## src/rtl/clkdiv_pkg.sv

```systemverilog
// clkdiv_pkg: shared state encoding and default sizing for the slow-clock divider
package clkdiv_pkg;
  typedef logic state_t;
  localparam state_t IDLE = 1'b0;
  localparam state_t RUN = 1'b1;
  localparam int CNT_W_DEF = 28;
  localparam int MIN_DIV_DEF = 2;
endpackage

```

## src/rtl/clkdiv_core.sv

```systemverilog
// clkdiv_core: period counter, half-period compare and period-end detection
module clkdiv_core
  import clkdiv_pkg::*;
#(
  parameter int CNT_W = CNT_W_DEF
) (
  input  logic             clk,
  input  logic             rst,
  input  logic             enable,
  input  logic             clear,
  input  logic [CNT_W-1:0] div_active,
  output logic             boundary,
  output logic             slowed_clk_next
);
  logic [CNT_W-1:0] cnt_q, cnt_d;
  assign boundary = enable && cnt_q == div_active - CNT_W'(1);
  assign slowed_clk_next = cnt_q >= (div_active >> 1);
  assign cnt_d = (clear || boundary) ? '0 : enable ? cnt_q + CNT_W'(1) : cnt_q;
  always_ff @(posedge clk) begin
    if (rst) cnt_q <= '0;
    else cnt_q <= cnt_d;
  end
endmodule

```

## src/rtl/clkdiv_ctrl.sv

```systemverilog
// clkdiv_ctrl: run-time divide-ratio, start/stop and one-shot control for slowed_clk.
// Optional CLKDIV_CTRL_PERIOD_COUNT_EN adds a saturating period_count output.
module clkdiv_ctrl
  import clkdiv_pkg::*;
#(
  parameter int CNT_W = CNT_W_DEF,
  parameter int unsigned DEFAULT_DIV = 100000000,
  parameter int unsigned MIN_DIV = MIN_DIV_DEF
) (
  input  logic             clk,
  input  logic             rst,
  input  logic             cfg_valid,
  output logic             cfg_ready,
  input  logic [CNT_W-1:0] cfg_div,
  input  logic             cfg_oneshot,
  output logic             cfg_err,
  input  logic             start,
  input  logic             stop,
  output logic             slowed_clk,
  output logic             tick,
  output logic             done,
  output logic             busy
`ifdef CLKDIV_CTRL_PERIOD_COUNT_EN
  ,
  output logic [31:0]      period_count
`endif
);
  localparam logic [CNT_W-1:0] DEF_V = CNT_W'(DEFAULT_DIV);
  localparam logic [CNT_W-1:0] MIN_V = CNT_W'(MIN_DIV);
  state_t state_q, state_d;
  logic [CNT_W-1:0] div_q, div_d, pdiv_q, pdiv_d;
  logic os_q, os_d, pos_q, pos_d, pend_q, pend_d, stop_q, stop_d;
  logic run, go, acc, ok, boundary, slow_nx;
  assign run = state_q == RUN;
  assign go = !run && start && !stop;
  assign acc = cfg_valid && !pend_q;
  assign ok = cfg_div >= MIN_V;
  assign cfg_ready = !pend_q;
  assign busy = run;
  clkdiv_core #(.CNT_W(CNT_W)) u_core (
    .clk(clk),
    .rst(rst),
    .enable(run),
    .clear(!run),
    .div_active(div_q),
    .boundary(boundary),
    .slowed_clk_next(slow_nx)
  );
  // Accepts need !pend_q, so a boundary load and a new pending write never collide.
  always_comb begin
    state_d = go ? RUN : state_q;
    div_d = div_q;
    os_d = os_q;
    pdiv_d = pdiv_q;
    pos_d = pos_q;
    pend_d = pend_q;
    stop_d = stop_q || (run && stop && !boundary);
    if (boundary && pend_q) begin
      div_d = pdiv_q;
      os_d = pos_q;
      pend_d = 1'b0;
    end
    if (boundary && (os_q || stop_q || stop)) begin
      state_d = IDLE;
      stop_d = 1'b0;
    end
    if (acc && ok && run) begin
      pdiv_d = cfg_div;
      pos_d = cfg_oneshot;
      pend_d = 1'b1;
    end
    if (acc && ok && !run) begin
      div_d = cfg_div;
      os_d = cfg_oneshot;
    end
  end
  always_ff @(posedge clk) begin
    if (rst) begin
      state_q <= IDLE;
      div_q <= DEF_V;
      os_q <= 1'b0;
      pdiv_q <= '0;
      pos_q <= 1'b0;
      pend_q <= 1'b0;
      stop_q <= 1'b0;
      slowed_clk <= 1'b0;
      tick <= 1'b0;
      done <= 1'b0;
      cfg_err <= 1'b0;
    end else begin
      state_q <= state_d;
      div_q <= div_d;
      os_q <= os_d;
      pdiv_q <= pdiv_d;
      pos_q <= pos_d;
      pend_q <= pend_d;
      stop_q <= stop_d;
      slowed_clk <= run && slow_nx;
      tick <= boundary;
      done <= boundary && os_q;
      cfg_err <= acc && !ok;
    end
  end
`ifdef CLKDIV_CTRL_PERIOD_COUNT_EN
  logic [31:0] pc_q;
  always_ff @(posedge clk) begin
    if (rst || go) pc_q <= '0;
    else if (boundary && pc_q != '1) pc_q <= pc_q + 32'd1;
  end
  assign period_count = pc_q;
`endif
endmodule

```

## config.mk

```make
export PLATFORM = ihp-sg13g2
export DESIGN_NAME = clkdiv_ctrl
export DESIGN_NICKNAME = d
export VERILOG_FILES = /design/src/rtl/clkdiv_pkg.sv /design/src/rtl/clkdiv_core.sv /design/src/rtl/clkdiv_ctrl.sv
export SDC_FILE = /design/constraint.sdc
export NUM_CORES = 1
export LEC_CHECK = 0
export ABC_AREA = 1
export BUFFER_PORTS_ARGS = -buffer_cell sg13g2_buf_4
export CAP_MARGIN = 40
export CORE_ASPECT_RATIO = 1.1
export CORE_MARGIN = 22
export CORE_UTILIZATION = 61
export DETAILED_ROUTE_END_ITERATION = 16
export PLACE_DENSITY = 0.79
export SLEW_MARGIN = 15
export SYNTH_ARGS = -nofsm -noshare
export SYNTH_HDL_FRONTEND = slang
export SYNTH_SLANG_ARGS = --single-unit
```

## constraint.sdc

```tcl
create_clock -name clk -period 3.3 [get_ports clk]
set_input_delay 0.825 -clock clk [delete_from_list [all_inputs] [get_ports clk]]
set_output_delay 0.825 -clock clk [all_outputs]
set_load 0.02 [all_outputs]
```

## ihp-sg13g2_excerpts/config.mk

```make
# Excerpt of ihp-sg13g2/config.mk
# A value set with ?= is a default, which the design's own settings replace.
export DONT_USE_CELLS += \
sg13g2_lgcp_1 \
sg13g2_sighold \
sg13g2_slgcp_1 \
sg13g2_dfrbp_2
export IO_PLACER_V ?= Metal2
export IO_PLACER_H ?= Metal3
export CORE_MARGIN ?= 17.5
export PLACE_DENSITY ?= 0.65
export MIN_ROUTING_LAYER    ?= Metal2
export MAX_ROUTING_LAYER    ?= Metal5
```

## ihp-sg13g2_excerpts/tech.lef

```lef
# Excerpt of ihp-sg13g2/lef/sg13g2_tech.lef
LAYER Metal2
  TYPE ROUTING ;
  DIRECTION VERTICAL ;
  PITCH 0.48 ;
  WIDTH 0.20 ;
END Metal2
LAYER Metal3
  TYPE ROUTING ;
  DIRECTION HORIZONTAL ;
  PITCH 0.42 ;
  WIDTH 0.20 ;
END Metal3
LAYER Metal4
  TYPE ROUTING ;
  DIRECTION VERTICAL ;
  PITCH 0.48 ;
  WIDTH 0.20 ;
END Metal4
LAYER Metal5
  TYPE ROUTING ;
  DIRECTION HORIZONTAL ;
  PITCH 0.42 ;
  WIDTH 0.20 ;
END Metal5
# Excerpt of ihp-sg13g2/lef/sg13g2_stdcell.lef
SITE CoreSite
  CLASS CORE ;
  SIZE 0.48 BY 3.78 ;
END CoreSite
```

## ihp-sg13g2_excerpts/setRC.tcl

```tcl
# Excerpt of ihp-sg13g2/setRC.tcl
# kohm/um and pF/um, for estimates until the routed wires are extracted.
set_layer_rc -layer Metal2 -resistance 2.53519E-03 -capacitance 1.69121E-04
set_layer_rc -layer Metal3 -resistance 1.54329E-03 -capacitance 1.82832E-04
set_layer_rc -layer Metal4 -resistance 6.31424E-04 -capacitance 1.66454E-04
set_layer_rc -layer Metal5 -resistance 6.84051E-04 -capacitance 8.57431E-05
set_wire_rc -signal -resistance 2.07259E-03 -capacitance 1.73072E-04
set_wire_rc -clock -resistance 2.48603E-03 -capacitance 1.44812E-04
```

## ihp-sg13g2_excerpts/cells.lib

```liberty
/* Excerpt of the cell library that the flow read, with its values unchanged. Cells: for some kinds
   of gate, the type with the most total area after synthesis of run 1. Some cells of the worst
   setup path after synthesis of run 1 are included. Delay tables are given for some arcs of that
   path. Further tables are examples, with their first few index points only. Other cells,
   attributes and tables are omitted. */
/* ihp-sg13g2/lib/sg13g2_stdcell_typ_1p20V_25C.lib */
library (sg13g2_stdcell_typ_1p20V_25C) {
  delay_model : table_lookup;
  capacitive_load_unit (1,pf);
  leakage_power_unit : "1pW";
  time_unit : "1ns";
  voltage_unit : "1V";
  nom_temperature : 25;
  nom_voltage : 1.2;
  operating_conditions (sg13g2_stdcell_typ_1p20V_25C) {
    process : 1;
    temperature : 25;
    voltage : 1.2;
  }
  lu_table_template (TIMING_DELAY_7x7ds1) {
    variable_1 : input_net_transition;
    variable_2 : total_output_net_capacitance;
  }
  power_lut_template (passive_POWER_7x1ds1) {
    variable_1 : input_transition_time;
  }
  cell (sg13g2_a21oi_1) {
    area : 9.072;
    cell_leakage_power : 114.477;
    pin (Y) {
      direction : "output";
      function : "!((A1*A2)+B1)";
    }
    pin (A1) {
      direction : "input";
      capacitance : 0.00301392;
      rise_capacitance : 0.00298592;
      fall_capacitance : 0.00304192;
    }
    pin (A2) {
      direction : "input";
      capacitance : 0.00304949;
      rise_capacitance : 0.00309582;
      fall_capacitance : 0.00300316;
    }
    pin (B1) {
      direction : "input";
      capacitance : 0.00287829;
      rise_capacitance : 0.0029488;
      fall_capacitance : 0.00280779;
    }
  }
  cell (sg13g2_dfrbpq_1) {
    area : 48.9888;
    cell_leakage_power : 510.516;
    pin (Q) {
      direction : "output";
      function : "IQ";
    }
    pin (CLK) {
      direction : "input";
      capacitance : 0.00276968;
      rise_capacitance : 0.00296935;
      fall_capacitance : 0.00253673;
      internal_power () {
        rise_power (passive_POWER_7x1ds1) {
          index_1 ("0.0186, 0.0966");
          values ( \
            "0.0110468, 0.0106605" \
          );
        }
      }
    }
    pin (D) {
      direction : "input";
      capacitance : 0.00141962;
      rise_capacitance : 0.00140953;
      fall_capacitance : 0.00142972;
    }
    pin (RESET_B) {
      direction : "input";
      capacitance : 0.00508666;
      rise_capacitance : 0.00509659;
      fall_capacitance : 0.00507838;
    }
    ff (IQ,IQN) {
      clear : "RESET_B'";
      clocked_on : "CLK";
      next_state : "D";
    }
  }
  cell (sg13g2_inv_1) {
    area : 5.4432;
    cell_leakage_power : 63.0032;
    pin (Y) {
      direction : "output";
      function : "!(A)";
    }
    pin (A) {
      direction : "input";
      capacitance : 0.00286745;
      rise_capacitance : 0.0029192;
      fall_capacitance : 0.00281571;
    }
  }
  cell (sg13g2_nand2_1) {
    area : 7.2576;
    cell_leakage_power : 81.2456;
    pin (Y) {
      direction : "output";
      function : "!(A*B)";
    }
    pin (A) {
      direction : "input";
      capacitance : 0.00288593;
      rise_capacitance : 0.00292764;
      fall_capacitance : 0.00284422;
    }
    pin (B) {
      direction : "input";
      capacitance : 0.00297812;
      rise_capacitance : 0.00309603;
      fall_capacitance : 0.0028602;
    }
  }
  cell (sg13g2_nand2_2) {
    area : 10.8864;
    pin (Y) {
      direction : "output";
      function : "!(A*B)";
      timing () {
        related_pin : "A";
        timing_sense : negative_unate;
        timing_type : combinational;
        cell_fall (TIMING_DELAY_7x7ds1) {
          index_1 ("0.0186, 0.0966, 0.174, 0.3294, 0.6408, 1.263, 2.5074");
          index_2 ("0.001, 0.0468, 0.078, 0.1296, 0.216, 0.36, 0.6");
          values ( \
            "0.027759, 0.128487, 0.194985, 0.3049, 0.488909, 0.795165, 1.30555", \
            "0.0486642, 0.169885, 0.237191, 0.347275, 0.531201, 0.837848, 1.34838", \
            "0.0604594, 0.205843, 0.277278, 0.388975, 0.572965, 0.879277, 1.39052", \
            "0.0763355, 0.262417, 0.345925, 0.467489, 0.655471, 0.962134, 1.4726", \
            "0.099341, 0.346731, 0.452737, 0.598365, 0.809961, 1.12933, 1.64114", \
            "0.131764, 0.467953, 0.607116, 0.796369, 1.05556, 1.42464, 1.97195", \
            "0.178595, 0.631576, 0.82412, 1.07624, 1.41814, 1.88283, 2.53313" \
          );
        }
      }
    }
    pin (A) {
      direction : "input";
      capacitance : 0.00559162;
      rise_capacitance : 0.00568422;
      fall_capacitance : 0.00549903;
    }
    pin (B) {
      direction : "input";
      capacitance : 0.00571313;
      rise_capacitance : 0.00595231;
      fall_capacitance : 0.00547395;
    }
  }
  cell (sg13g2_nor2_1) {
    area : 7.2576;
    pin (Y) {
      direction : "output";
      function : "!(A+B)";
      timing () {
        related_pin : "B";
        timing_sense : negative_unate;
        timing_type : combinational;
        cell_rise (TIMING_DELAY_7x7ds1) {
          index_1 ("0.0186, 0.0966, 0.174, 0.3294, 0.6408, 1.263, 2.5074");
          index_2 ("0.001, 0.0234, 0.039, 0.0648, 0.108, 0.18, 0.3");
          values ( \
            "0.0354437, 0.167884, 0.257977, 0.406183, 0.654438, 1.06774, 1.75696", \
            "0.0583183, 0.203188, 0.293381, 0.442158, 0.690831, 1.10461, 1.79402", \
            "0.0706742, 0.236449, 0.327929, 0.476635, 0.725244, 1.14, 1.82824", \
            "0.0875366, 0.294866, 0.395804, 0.54924, 0.798443, 1.21217, 1.90141", \
            "0.110238, 0.382659, 0.507416, 0.682432, 0.944948, 1.36212, 2.05097", \
            "0.139966, 0.503209, 0.664244, 0.885028, 1.19355, 1.64636, 2.34522", \
            "0.178398, 0.659607, 0.878351, 1.16965, 1.5666, 2.11326, 2.89652" \
          );
        }
      }
    }
    pin (A) {
      direction : "input";
      capacitance : 0.00304068;
      rise_capacitance : 0.00301218;
      fall_capacitance : 0.00306918;
    }
    pin (B) {
      direction : "input";
      capacitance : 0.00291906;
      rise_capacitance : 0.00299277;
      fall_capacitance : 0.00284534;
    }
  }
  cell (sg13g2_o21ai_1) {
    area : 9.072;
    cell_leakage_power : 126.64;
    pin (Y) {
      direction : "output";
      function : "!((A1+A2)*B1)";
    }
    pin (A1) {
      direction : "input";
      capacitance : 0.00337155;
      rise_capacitance : 0.00346418;
      fall_capacitance : 0.00327892;
    }
    pin (A2) {
      direction : "input";
      capacitance : 0.0033406;
      rise_capacitance : 0.00352754;
      fall_capacitance : 0.00315366;
    }
    pin (B1) {
      direction : "input";
      capacitance : 0.00320963;
      rise_capacitance : 0.00329962;
      fall_capacitance : 0.00311964;
    }
  }
}
```

The excerpt's cells in the synthesized netlist of run 1:

Cells by type
* dfrbpq_1: number 93, area of all instances 4556.0 um2
* nand2_1: number 149, area of all instances 1081.4 um2
* o21ai_1: number 60, area of all instances 544.3 um2
* inv_1: number 97, area of all instances 528.0 um2
* a21oi_1: number 56, area of all instances 508.0 um2
* nor2_1: number 56, area of all instances 406.4 um2
* nand2_2: number 20, area of all instances 217.7 um2
* other types (23): number 258, area of all instances 2759.4 um2
* all cells: number 789, area of all instances 10601.2 um2

Slew, load and delay along the worst setup path after synthesis of run 1:

Ideal clock, no wire load.

* path type: flip-flop to flip-flop
* clock arrival at the launching flip-flop: 0.0000 ns

Arcs
* dfrbpq_1: pins CLK -> Q, transitions rise -> rise, input slew 0.0000 ns, load 0.0287 pF, cell delay 0.2272 ns, output arrival 0.2272 ns
* buf_8: pins A -> X, transitions rise -> rise, input slew 0.1244 ns, load 0.0410 pF, cell delay 0.1186 ns, output arrival 0.3458 ns
* inv_8: pins A -> Y, transitions rise -> fall, input slew 0.0382 ns, load 0.0087 pF, cell delay 0.0224 ns, output arrival 0.3681 ns
* nor3_2: pins A -> Y, transitions fall -> rise, input slew 0.0132 ns, load 0.0117 pF, cell delay 0.1160 ns, output arrival 0.4842 ns
* inv_2: pins A -> Y, transitions rise -> fall, input slew 0.1115 ns, load 0.0082 pF, cell delay 0.0498 ns, output arrival 0.5340 ns
* nor3_2: pins C -> Y, transitions fall -> rise, input slew 0.0343 ns, load 0.0089 pF, cell delay 0.0869 ns, output arrival 0.6209 ns
* nand2_1: pins A -> Y, transitions rise -> fall, input slew 0.0944 ns, load 0.0083 pF, cell delay 0.0887 ns, output arrival 0.7096 ns
* nor2_2: pins B -> Y, transitions fall -> rise, input slew 0.0704 ns, load 0.0116 pF, cell delay 0.0814 ns, output arrival 0.7909 ns
* nand2_2: pins A -> Y, transitions rise -> fall, input slew 0.0733 ns, load 0.0083 pF, cell delay 0.0607 ns, output arrival 0.8516 ns
* nor2_2: pins B -> Y, transitions fall -> rise, input slew 0.0464 ns, load 0.0089 pF, cell delay 0.0641 ns, output arrival 0.9158 ns
* nand2_1: pins A -> Y, transitions rise -> fall, input slew 0.0589 ns, load 0.0083 pF, cell delay 0.0756 ns, output arrival 0.9913 ns
* nor2_2: pins B -> Y, transitions fall -> rise, input slew 0.0650 ns, load 0.0116 pF, cell delay 0.0795 ns, output arrival 1.0708 ns
* [7 not listed]
* nor2_2: pins B -> Y, transitions fall -> rise, input slew 0.0478 ns, load 0.0146 pF, cell delay 0.0834 ns, output arrival 1.6537 ns
* nand2_2: pins A -> Y, transitions rise -> fall, input slew 0.0815 ns, load 0.0083 pF, cell delay 0.0632 ns, output arrival 1.7170 ns
* nor2_2: pins B -> Y, transitions fall -> rise, input slew 0.0478 ns, load 0.0119 pF, cell delay 0.0743 ns, output arrival 1.7913 ns
* nand2_1: pins A -> Y, transitions rise -> fall, input slew 0.0708 ns, load 0.0083 pF, cell delay 0.0800 ns, output arrival 1.8712 ns
* nor2_2: pins B -> Y, transitions fall -> rise, input slew 0.0666 ns, load 0.0146 pF, cell delay 0.0902 ns, output arrival 1.9615 ns
* nand2_2: pins A -> Y, transitions rise -> fall, input slew 0.0841 ns, load 0.0083 pF, cell delay 0.0640 ns, output arrival 2.0255 ns
* nor2_2: pins B -> Y, transitions fall -> rise, input slew 0.0483 ns, load 0.0146 pF, cell delay 0.0835 ns, output arrival 2.1090 ns
* nand2_2: pins A -> Y, transitions rise -> fall, input slew 0.0815 ns, load 0.0083 pF, cell delay 0.0632 ns, output arrival 2.1723 ns
* nor2_2: pins B -> Y, transitions fall -> rise, input slew 0.0479 ns, load 0.0110 pF, cell delay 0.0715 ns, output arrival 2.2438 ns
* nand2_1: pins A -> Y, transitions rise -> fall, input slew 0.0674 ns, load 0.0051 pF, cell delay 0.0636 ns, output arrival 2.3074 ns
* xnor2_1: pins B -> Y, transitions fall -> fall, input slew 0.0496 ns, load 0.0028 pF, cell delay 0.0922 ns, output arrival 2.3996 ns
* nor2_1: pins B -> Y, transitions fall -> rise, input slew 0.0402 ns, load 0.0014 pF, cell delay 0.0443 ns, output arrival 2.4439 ns

* arrival: 2.4439 ns
* required time: 3.1794 ns
* path slack: 0.7355 ns

==> impl_metrics.json, run 1 <==
{
  "max_freq_ghz": 0.307,
  "final_util_pct": 72.6,
  "power_density_nw_per_um2": 208,
  "path_class": "reg2reg",
  "fillers": 847,
  "n_tap_cell": 0,
  "crit_path_cell_trace": "nor2_2 -> nand4_1 -> nor3_2 -> nand4_1 -> nor3_2 -> nand4_1 -> nor3_2 -> nand3_1 -> buf_2 -> nand2_1 -> nand2_2 -> nand2_1 -> nand3_1 -> nor3_2 -> nand3_1 -> nor3_2 -> nand4_1 -> buf_4 -> buf_1 -> nand3_1 -> nand3_1",
  "synth_seq_area_share_pct": 43.0,
  "ant_nets": 0,
  "path_max_fanout": 8,
  "outcome": "complete, but fails checks",
  "num_rows": 36,
  "drive_gt1_share_pct": 13.3,
  "cp-end-kind": "flop",
  "synthesis.area_um2": 10600,
  "fp.coreArea_um2": 17000,
  "numCtsBuffers": 17,
  "cts_tree": "built",
  "hold_buffers": 0,
  "h-tree-depth": 4,
  "crit_arrival_ps": 3460,
  "first_iter_violations": 366,
  "cts_root_buffer": "buf_4",
  "gp_congestion": 0.527,
  "synth_area_per_cell_um2": 13.4,
  "die_h_um": 182,
  "grt_start_max_net_pins": 17,
  "fanout_violations": 1,
  "synthCells": 789,
  "crit_required_ps": 3500,
  "initial_utilization_pct": 62.2,
  "min_period_ps": 3260,
  "grt-ovfl-total": 0,
  "dr_total_vias": 5443,
  "hold_viol_final": 0,
  "crit_path_start_kind": "flop",
  "critical_path.slowest_cell": "nand4_1",
  "port_buffers": 39,
  "grt_pass1_vias": 5172,
  "synth_seq_cells": 93,
  "skew_ps": 6.88,
  "insertion_delay_ps": 350,
  "ys_types": 30,
  "setup_viol": 0,
  "reg2reg_slack_ps": 40,
  "ys_warn_count": 1,
  "cap_violations": 0,
  "cts.sinks": 93,
  "grt_usage_pct": 8.40,
  "antennaDiodeCount": 0,
  "syn2layout_area_growth_pct": 16.8,
  "viasPerCell": 5.63,
  "finalMaxSlewViolations": 0,
  "tightest_slew_ps": 264,
  "failed_checks": "fanout limit",
  "die_w_um": 170,
  "drc_errors": 0,
  "ioPinCount": 40,
  "placedCellCount": 927,
  "first_pass_iters": 4,
  "maxSlewHeadroom_pct": 89.5,
  "grt_pass1_wl_um": 30500,
  "wire_per_inst_um": 19.9,
  "dpl.hpwl_um": 15000,
  "min_period_over_period_pct": 98.8,
  "clk_pin_slew_worst_paths_ps": 40,
  "cpPeakStageDelay_ps": 280,
  "layout.nets": 999,
  "hold_class": "reg2reg",
  "wirelength_um": 19200,
  "cts_max_path_buffers": 2,
  "power.leakage_nw": 351,
  "antenna_found_initial": 0,
  "fin_cells": 966,
  "die_area_um2": 30900,
  "peakVddDrop_mv": 4.21
}
## kinds of logic after synthesis
| family | share of synthesized area, % |
|---|---|
| flops | 43.0 |
| compound gates | 11.0 |
| simple gates | 32.4 |
| xor+xnor | 3.42 |
| other cells | 0.0685 |
| buf+inv | 10.2 |
## path summary, 6_finish.rpt
check | from | end | cells after the start
setup / recovery | div_q[1] | div_q[22] | 21
hold / removal | pdiv_q[17] | pdiv_q[17] | 2
setup reg to reg | div_q[1] | div_q[22] | 21
hold reg to reg | pdiv_q[17] | pdiv_q[17] | 2
## sequential cells by signal (all words and copies together), names as in the netlist
name,cells
div_q,28
os_q,1
stop_q,1
busy,1
pos_q,1
slowed_clk,1
pdiv_q,28
u_core.cnt_q,28
pend_q,1
cfg_err,1
done,1
tick,1
## layout make-up
cell class                 instances  area (um2)  share of cell area (%)
tie                               93         675                    5.45
clock inverter                     3        16.3                   0.132
sequential                        93        4560                    36.8
inverter                         101         572                    4.62
timing repair buffer             106        1140                    9.25
multi-input combinational        553        5020                    40.5
clock buffer                      17         392                    3.17
## stage by stage
| step | hold WS, ps | instance area [um2] | setup slack [ps] | total power [mW] | setup TNS [ps] |
|---|---|---|---|---|---|
| final | 290 | 12400 | 38.2 | 2.57 | 0 |
| after global routing | 309 | 12400 | -179 | 2.66 | -4320 |
| after CTS | 296 | 12100 | 43.9 | 2.56 | 0 |
| after detailed placement | 286 | 11700 | 55.5 | 1.91 | 0 |
| after global placement | 279 | 11700 | 318 | 1.90 | 0 |
| after floorplan | 267 | 11300 | 736 | 1.83 | 0 |
## critical path, delay by kind of cell (launching register included)
kind | cells | cell delay (ps)
DFF | 1 | 200
buffers and inverters | 3 | 440
and+or+nand+nor | 18 | 2480
## synth_stat cells
library cell | n | area share, %
nand2_1 | 149 | 10
inv_1 | 97 | 5.0
dfrbpq_1 | 93 | 43
nand3_1 | 71 | 6.1
o21ai_1 | 60 | 5.1
a21oi_1 | 56 | 4.8
nor2_1 | 56 | 3.8
nor3_1 | 36 | 3.1
xnor2_1 | 24 | 3.3
buf_1 | 23 | 1.6
nor2b_1 | 23 | 2.0
nand2_2 | 20 | 2.1
nor2_2 | 13 | 1.3
nand4_1 | 11 | 1.1
a22oi_1 | 9 | 0.92
buf_4 | 8 | 1.1
nor4_1 | 8 | 0.82
buf_8 | 7 | 1.6
nor3_2 | 7 | 1.1
inv_2 | 3 | 0.21
nand2b_1 | 3 | 0.26
nand3b_1 | 3 | 0.36
buf_2 | 2 | 0.17
a221oi_1 | 1 | 0.14
and2_1 | 1 | 0.086
buf_16 | 1 | 0.43
inv_8 | 1 | 0.17
or2_1 | 1 | 0.086
tiehi | 1 | 0.068
xor2_1 | 1 | 0.14
## cell usage in the layout (no fill, tap or decap), drive strengths merged
master	count
a21oi	56
a221oi	1
a22oi	9
and2	1
buf	123
dfrbpq	93
inv	104
nand2	169
nand2b	3
nand3	71
nand3b	3
nand4	11
nor2	69
nor2b	23
nor3	43
nor4	8
o21ai	60
or2	1
tiehi	93
xnor2	24
xor2	1
## report_power, final
group | internal (mW) | switching [mW] | total, mW
sequential | 1.58 | 0.0280 | 1.61
combinational | 0.129 | 0.184 | 0.313
clock | 0.369 | 0.281 | 0.650
## repair_timing
item,in CTS,in global routing
resized for setup,0,34
setup endpoints to repair,0,62
setup buffers,0,19
## layer usage
layer	wire [um]	up-vias	global-route usage (%)
Metal5	6	-	0
Metal4	795	2	0.0435
Metal3	8170	185	13.1
Metal2	10200	2369	21.4
Metal1	-	2887	-
Power figures use the tool's default switching activity.
==> inputs of run 2 (changes only) <==
- SYNTH_HIERARCHICAL: default -> 1
==> run 2 against run 1 <==
Via count grew 6.4%. Die area grew 5.1%. The run still ends with fanout limit unresolved. Critical path depth grew 4. Clock power grew 65%. Register-to-register slack gained 120 ps. Largest power group unchanged. Worst hold slack gained 3.1 ps. Setup slack gained 120 ps. Critical path type unchanged. Sequential share of layout area shrank 2.3 points. First-iteration DRC count grew 8.7%.
==> impl_metrics.json, run 2 <==
{
  "wl_metal2_um": 11000,
  "fanout_violations": 1,
  "synthFlopType": "dfrbpq_1",
  "cts.sinks": 93,
  "port_buffers": 39,
  "switching_share_pct": 18.2,
  "cts_max_path_buffers": 2,
  "hold_viol_final": 0,
  "grt_pass1_vias": 5731,
  "power_density_nw_per_um2": 223,
  "synth_common_cells": "nand2_1, nor2_1, dfrbpq_1, nand3_1, inv_1",
  "h-tree-depth": 4,
  "synth_top_cell_area_share_pct": 40.2,
  "ys_warn_count": 4,
  "worst_slack_ps": 157,
  "cp-end-kind": "flop",
  "place_ws_ps": 43.4,
  "ant_nets": 0,
  "synthCells": 847,
  "insertion_delay_ps": 300,
  "ioPinCount": 40,
  "grt_pass1_wl_um": 34400,
  "outcome": "complete, but fails checks",
  "stdcell_area_um2": 13200,
  "fp.coreArea_um2": 18100,
  "antenna_found_initial": 0,
  "maxSlewHeadroom_pct": 87.4,
  "syn2layout_area_growth_pct": 16.5,
  "drc_errors": 0,
  "wirelength_um": 21000,
  "skew_ps": 7.21,
  "grt_usage_pct": 8.95,
  "setup_viol": 0,
  "min_period_over_period_pct": 95.3,
  "path_class": "reg2reg",
  "power_frac_clock_pct": 36.4,
  "die_area_um2": 32500,
  "first_pass_iters": 5,
  "total_power_mw": 2.94,
  "die_h_um": 187,
  "failed_checks": "fanout limit",
  "crit_path_start_kind": "flop",
  "grt_start_max_net_pins": 17,
  "power.share.combinational_pct": 9.0,
  "fin_cells": 1013,
  "drive_gt1_share_pct": 12.7,
  "synth.largest_area_cell": "dfrbpq_1",
  "cap_violations": 0,
  "synth_seq_cells": 93,
  "clk_pin_slew_worst_paths_ps": 30,
  "grt-ovfl-total": 0,
  "wl_metal4_um": 1130,
  "ys_types": 31,
  "synth.most_common_cell": "nand2_1",
  "layout_commonest_cell": "nand2_1",
  "antennaDiodeCount": 0,
  "cts_root_buffer": "buf_8",
  "wire_per_inst_um": 20.8,
  "path_max_fanout": 7,
  "finalMaxSlewViolations": 0,
  "fin_hold_ws_ps": 293,
  "numCtsBuffers": 17,
  "viasPerCell": 5.72,
  "hold_class": "reg2reg",
  "peakVddDrop_mv": 2.83,
  "min_period_ps": 3140,
  "fin_tns_setup_ps": 0,
  "cts_tree": "built",
  "tightest_slew_ps": 315,
  "crit_arrival_ps": 3310,
  "final_cell_mix": "nand2_1, nor2_1, nand3_1, tiehi, dfrbpq_1",
  "reg_top3": "div_q (28), pdiv_q (28), u_core/cnt_q (28)",
  "n_tap_cell": 0,
  "gp_congestion": 0.512,
  "synth_area_per_cell_um2": 13.4,
  "placedCellCount": 981,
  "synth_seq_area_share_pct": 40.2,
  "power.leakage_nw": 386,
  "dpl.hpwl_um": 16200,
  "synthesis.area_um2": 11300,
  "die_w_um": 174,
  "initial_utilization_pct": 62.5,
  "dr_total_vias": 5790,
  "p_sw_uw": 537,
  "wl_metal3_um": 8930,
  "synth.area.top_cells": "dfrbpq_1, nand2_1, nand3_1",
  "layout.nets": 1046,
  "final_util_pct": 72.8,
  "num_rows": 37,
  "seqPwrFrac_pct": 54.7,
  "crit_required_ps": 3460,
  "internal_power_mw": 2.41,
  "first_iter_violations": 398,
  "max_freq_ghz": 0.318,
  "placed_cell_area_um2": 12300
}
-- run 2: changes by cell type in the layout (fill, tap and decap cells not counted), moves of 11 or more --
cell      change
nand3_1      +22
buf_16       +16
nand2_2      -14
nand2_1      +48
nand3b_1     +11
o21ai_1      -48
a21oi_1      -22
inv_1        -16
buf_8        -17
nor2b_2      +21
nor2_1       +40
-- run 2: final cells by class --
type                            instances  area (um2)
Clock buffer                           17         749
Clock inverter                          3        16.3
Fill cell                             835        4920
Inverter                               82         455
Multi-Input combinational cell        627        5690
Sequential cell                        93        4560
Tie cell                               93         675
Timing Repair Buffer                   98        1050
-- run 2: cells by family after synthesis --
group,Yosys count,synth area share [%]
compound gates,63,5.36
xor+xnor,39,5.00
buf+inv,125,9.50
flops,93,40.2
other cells,2,0.128
simple gates,525,39.8
-- run 2: power by group through the flow --
stage / combinational [mW] / clock, mW / sequential (mW)
finish: 0.264 / 1.07 / 1.61
global route: 0.295 / 1.12 / 1.61
CTS: 0.254 / 1.09 / 1.61
detailed placement: 0.251 / 0 / 1.62
global placement: 0.242 / 0 / 1.62
floorplan: 0.203 / 0 / 1.61
-- run 2: worst paths after layout --
path	start	end	slack (ps)	cells past startpoint
setup / recovery	div_q[2]	div_q[2]	160	25
hold / removal	stop_q	stop_q	290	2
setup reg to reg	div_q[2]	div_q[2]	160	25
hold reg to reg	stop_q	stop_q	290	2
-- run 2: critical path, stage by stage (launching register included) --
cell	delay (ps)
dfrbpq_1	200
inv_1	100
nand4_1	210
nor3_2	190
nand4_1	190
nor3_2	150
nand4_1	170
nor3_2	180
nand4_1	190
nor3_2	150
buf_1	100
nand4_1	120
buf_4	110
nor2_2	80
nand2_2	60
nand2_2	40
nand2_2	60
nand2b_1	100
nor2_2	80
nand2_2	90
inv_4	70
buf_4	120
nand2_1	50
nand2_1	40
nand2_1	100
a21oi_1	90
-- run 2: repair_timing --
action / CTS / global route
endpoints found under the setup margin: 3 / 47
pin swaps: 1 / 12
hold buffers: 0 / 0
hold endpoints to repair: 0 / 0
resized for setup: 0 / 20
setup buffers: 1 / 11
-- run 2: metal layers --
layer	share of wire [%]	GRT usage, %
Metal5	0.0048	0
Metal3	42	13.4
Metal4	5.3	0.129
Metal2	52	23.7
==> inputs of run 3 (changes only) <==
- GPL_TIMING_DRIVEN: default -> 0
==> run 3 against run 2 <==
The flow still finishes with violations (fanout limit). Worst hold slack got worse by 0.73 ps. Highest routed layer unchanged. Via count increased by 5.5%. Sequential share of layout area decreased by 1.7 points. Critical path depth increased by 5. Setup slack improved by 22 ps. Die area unchanged. Routed wire length increased by 8.0%. Flip-flop and latch count unchanged. Sequential power about the same. Clock power about the same.
==> impl_metrics.json, run 3 (synthesis results as in run 2) <==
{
  "outcome": "complete, but fails checks",
  "failed_checks": "fanout limit",
  "placedCellCount": 1012,
  "stdcell_area_um2": 13900,
  "drc_errors": 0,
  "wire_per_inst_um": 21.6,
  "min_from": "stop_q",
  "dr_total_vias": 6108,
  "crit_path_start_kind": "flop",
  "dpl.hpwl_um": 17800,
  "crit_arrival_ps": 3300,
  "wirelength_um": 22700,
  "port_buffers": 39,
  "h-tree-depth": 4,
  "power_density_nw_per_um2": 215,
  "first_pass_iters": 5,
  "viasPerCell": 5.80,
  "cpPeakStageDelay_ps": 200,
  "tightest_slew_ps": 327,
  "min_period_over_period_pct": 94.6,
  "startpoint": "div_q[1]",
  "layout.nets": 1086,
  "n_tap_cell": 0,
  "syn2layout_area_growth_pct": 22.5,
  "max_freq_ghz": 0.320,
  "antenna_found_initial": 0,
  "cts_max_path_buffers": 2,
  "drive_gt1_share_pct": 15.8,
  "finalMaxSlewViolations": 0,
  "skew_ps": 4.92,
  "fanout_violations": 1,
  "final_util_pct": 76.6,
  "grt-ovfl-total": 0,
  "cap_violations": 0,
  "placed_cell_area_um2": 12800,
  "hold_class": "reg2reg",
  "fin_tns_setup_ps": 0,
  "timing.rr.start": "div_q[1]",
  "reg_top3": "div_q (28), pdiv_q (28), u_core/cnt_q (28)",
  "hold_viol_final": 0,
  "path_class": "reg2reg",
  "die_h_um": 187,
  "min_period_ps": 3120,
  "cts.sinks": 93,
  "crit_required_ps": 3480,
  "path_max_fanout": 8,
  "clk_pin_slew_worst_paths_ps": 30,
  "antennaDiodeCount": 0,
  "maxSlewHeadroom_pct": 86.9,
  "fin_cells": 1053,
  "power.leakage_nw": 357,
  "grt_pass1_vias": 5819,
  "layout_commonest_cell": "nand2_1",
  "gp_congestion": 0.511,
  "grt_pass1_wl_um": 36200,
  "peakVddDrop_mv": 2.41,
  "initial_utilization_pct": 62.5,
  "cts_root_buffer": "buf_8",
  "critical_path.slowest_cell": "dfrbpq_2",
  "fp.coreArea_um2": 18100,
  "die_w_um": 174,
  "grt_usage_pct": 9.67,
  "ioPinCount": 40,
  "grt_start_max_net_pins": 17,
  "die_area_um2": 32500,
  "first_iter_violations": 396,
  "final_cell_mix": "nand2_1, nor2_1, nand3_1, tiehi, dfrbpq_1",
  "total_power_mw": 2.99,
  "numCtsBuffers": 17,
  "num_rows": 37,
  "cts_tree": "built",
  "ant_nets": 0,
  "cp-end-kind": "flop",
  "setup_viol": 0,
  "insertion_delay_ps": 300
}
-- run 3: changes by cell type in the layout (fill, tap and decap cells not counted), moves of 2 or more --
| cell | before | now |
|---|---|---|
| buf_1 | 50 | 63 |
| buf_16 | 16 | 20 |
| buf_2 | 5 | 15 |
| buf_4 | 41 | 44 |
| buf_8 | 3 | 13 |
| inv_2 | 2 | 4 |
| nand2_1 | 188 | 182 |
| nand2_2 | 15 | 21 |
| nor3_1 | 36 | 34 |
| nor3_2 | 7 | 9 |
-- run 3: repair_timing --
action	in CTS	in global routing
setup buffers	11	11
hold buffers	0	0
gates resized for setup	7	30
setup endpoints to repair	41	41
pin swaps	9	17
-- run 3: through the flow --
| step | hold WS (ps) | worst slack, ps |
|---|---|---|
| after floorplan | 266 | 482 |
| after global placement | 284 | -182 |
| after detailed placement | 288 | -478 |
| after CTS | 298 | 8.86 |
| after global routing | 321 | -8.54 |
| final | 293 | 179 |
-- run 3: worst paths after layout --
| kind | endpoint | slack [ps] | cells past startpoint |
|---|---|---|---|
| worst min register to register | stop_q | 290 | 2 |
| worst max register to register | div_q[22] | 180 | 30 |
| worst min-delay path | stop_q | 290 | 2 |
| worst max-delay path | div_q[22] | 180 | 30 |
-- run 3: report_power, final --
part	switching (mW)	internal [mW]	total, mW
clock	0.345	0.728	1.07
combinational	0.174	0.133	0.307
sequential	0.0315	1.58	1.61
total	0.551	2.44	2.99
-- run 3: final cells by class --
type                            count  area (um2)
Fill cell                         809        4240
Sequential cell                    93        4560
Multi-Input combinational cell    627        5730
Buffer                             43         651
Clock inverter                      3        16.3
Tie cell                           93         675
Timing Repair Buffer               95        1050
Inverter                           82         454
Clock buffer                       17         749
-- run 3: layer usage --
layer | up-vias | wire length, um | GRT usage, % | share of wire (%)
Metal5 | - | 82 | 0 | 0.36
Metal4 | 13 | 1710 | 0.561 | 7.5
Metal3 | 296 | 9240 | 13.9 | 41
Metal2 | 2677 | 11700 | 26.0 | 51
Metal1 | 3122 | - | - | -
-- run 3: worst max-delay path: cells and delay by family, from the launching register on --
kind          cells  cell delay (ps)
simple gates     24             2320
flops             1              200
buf+inv           6              470
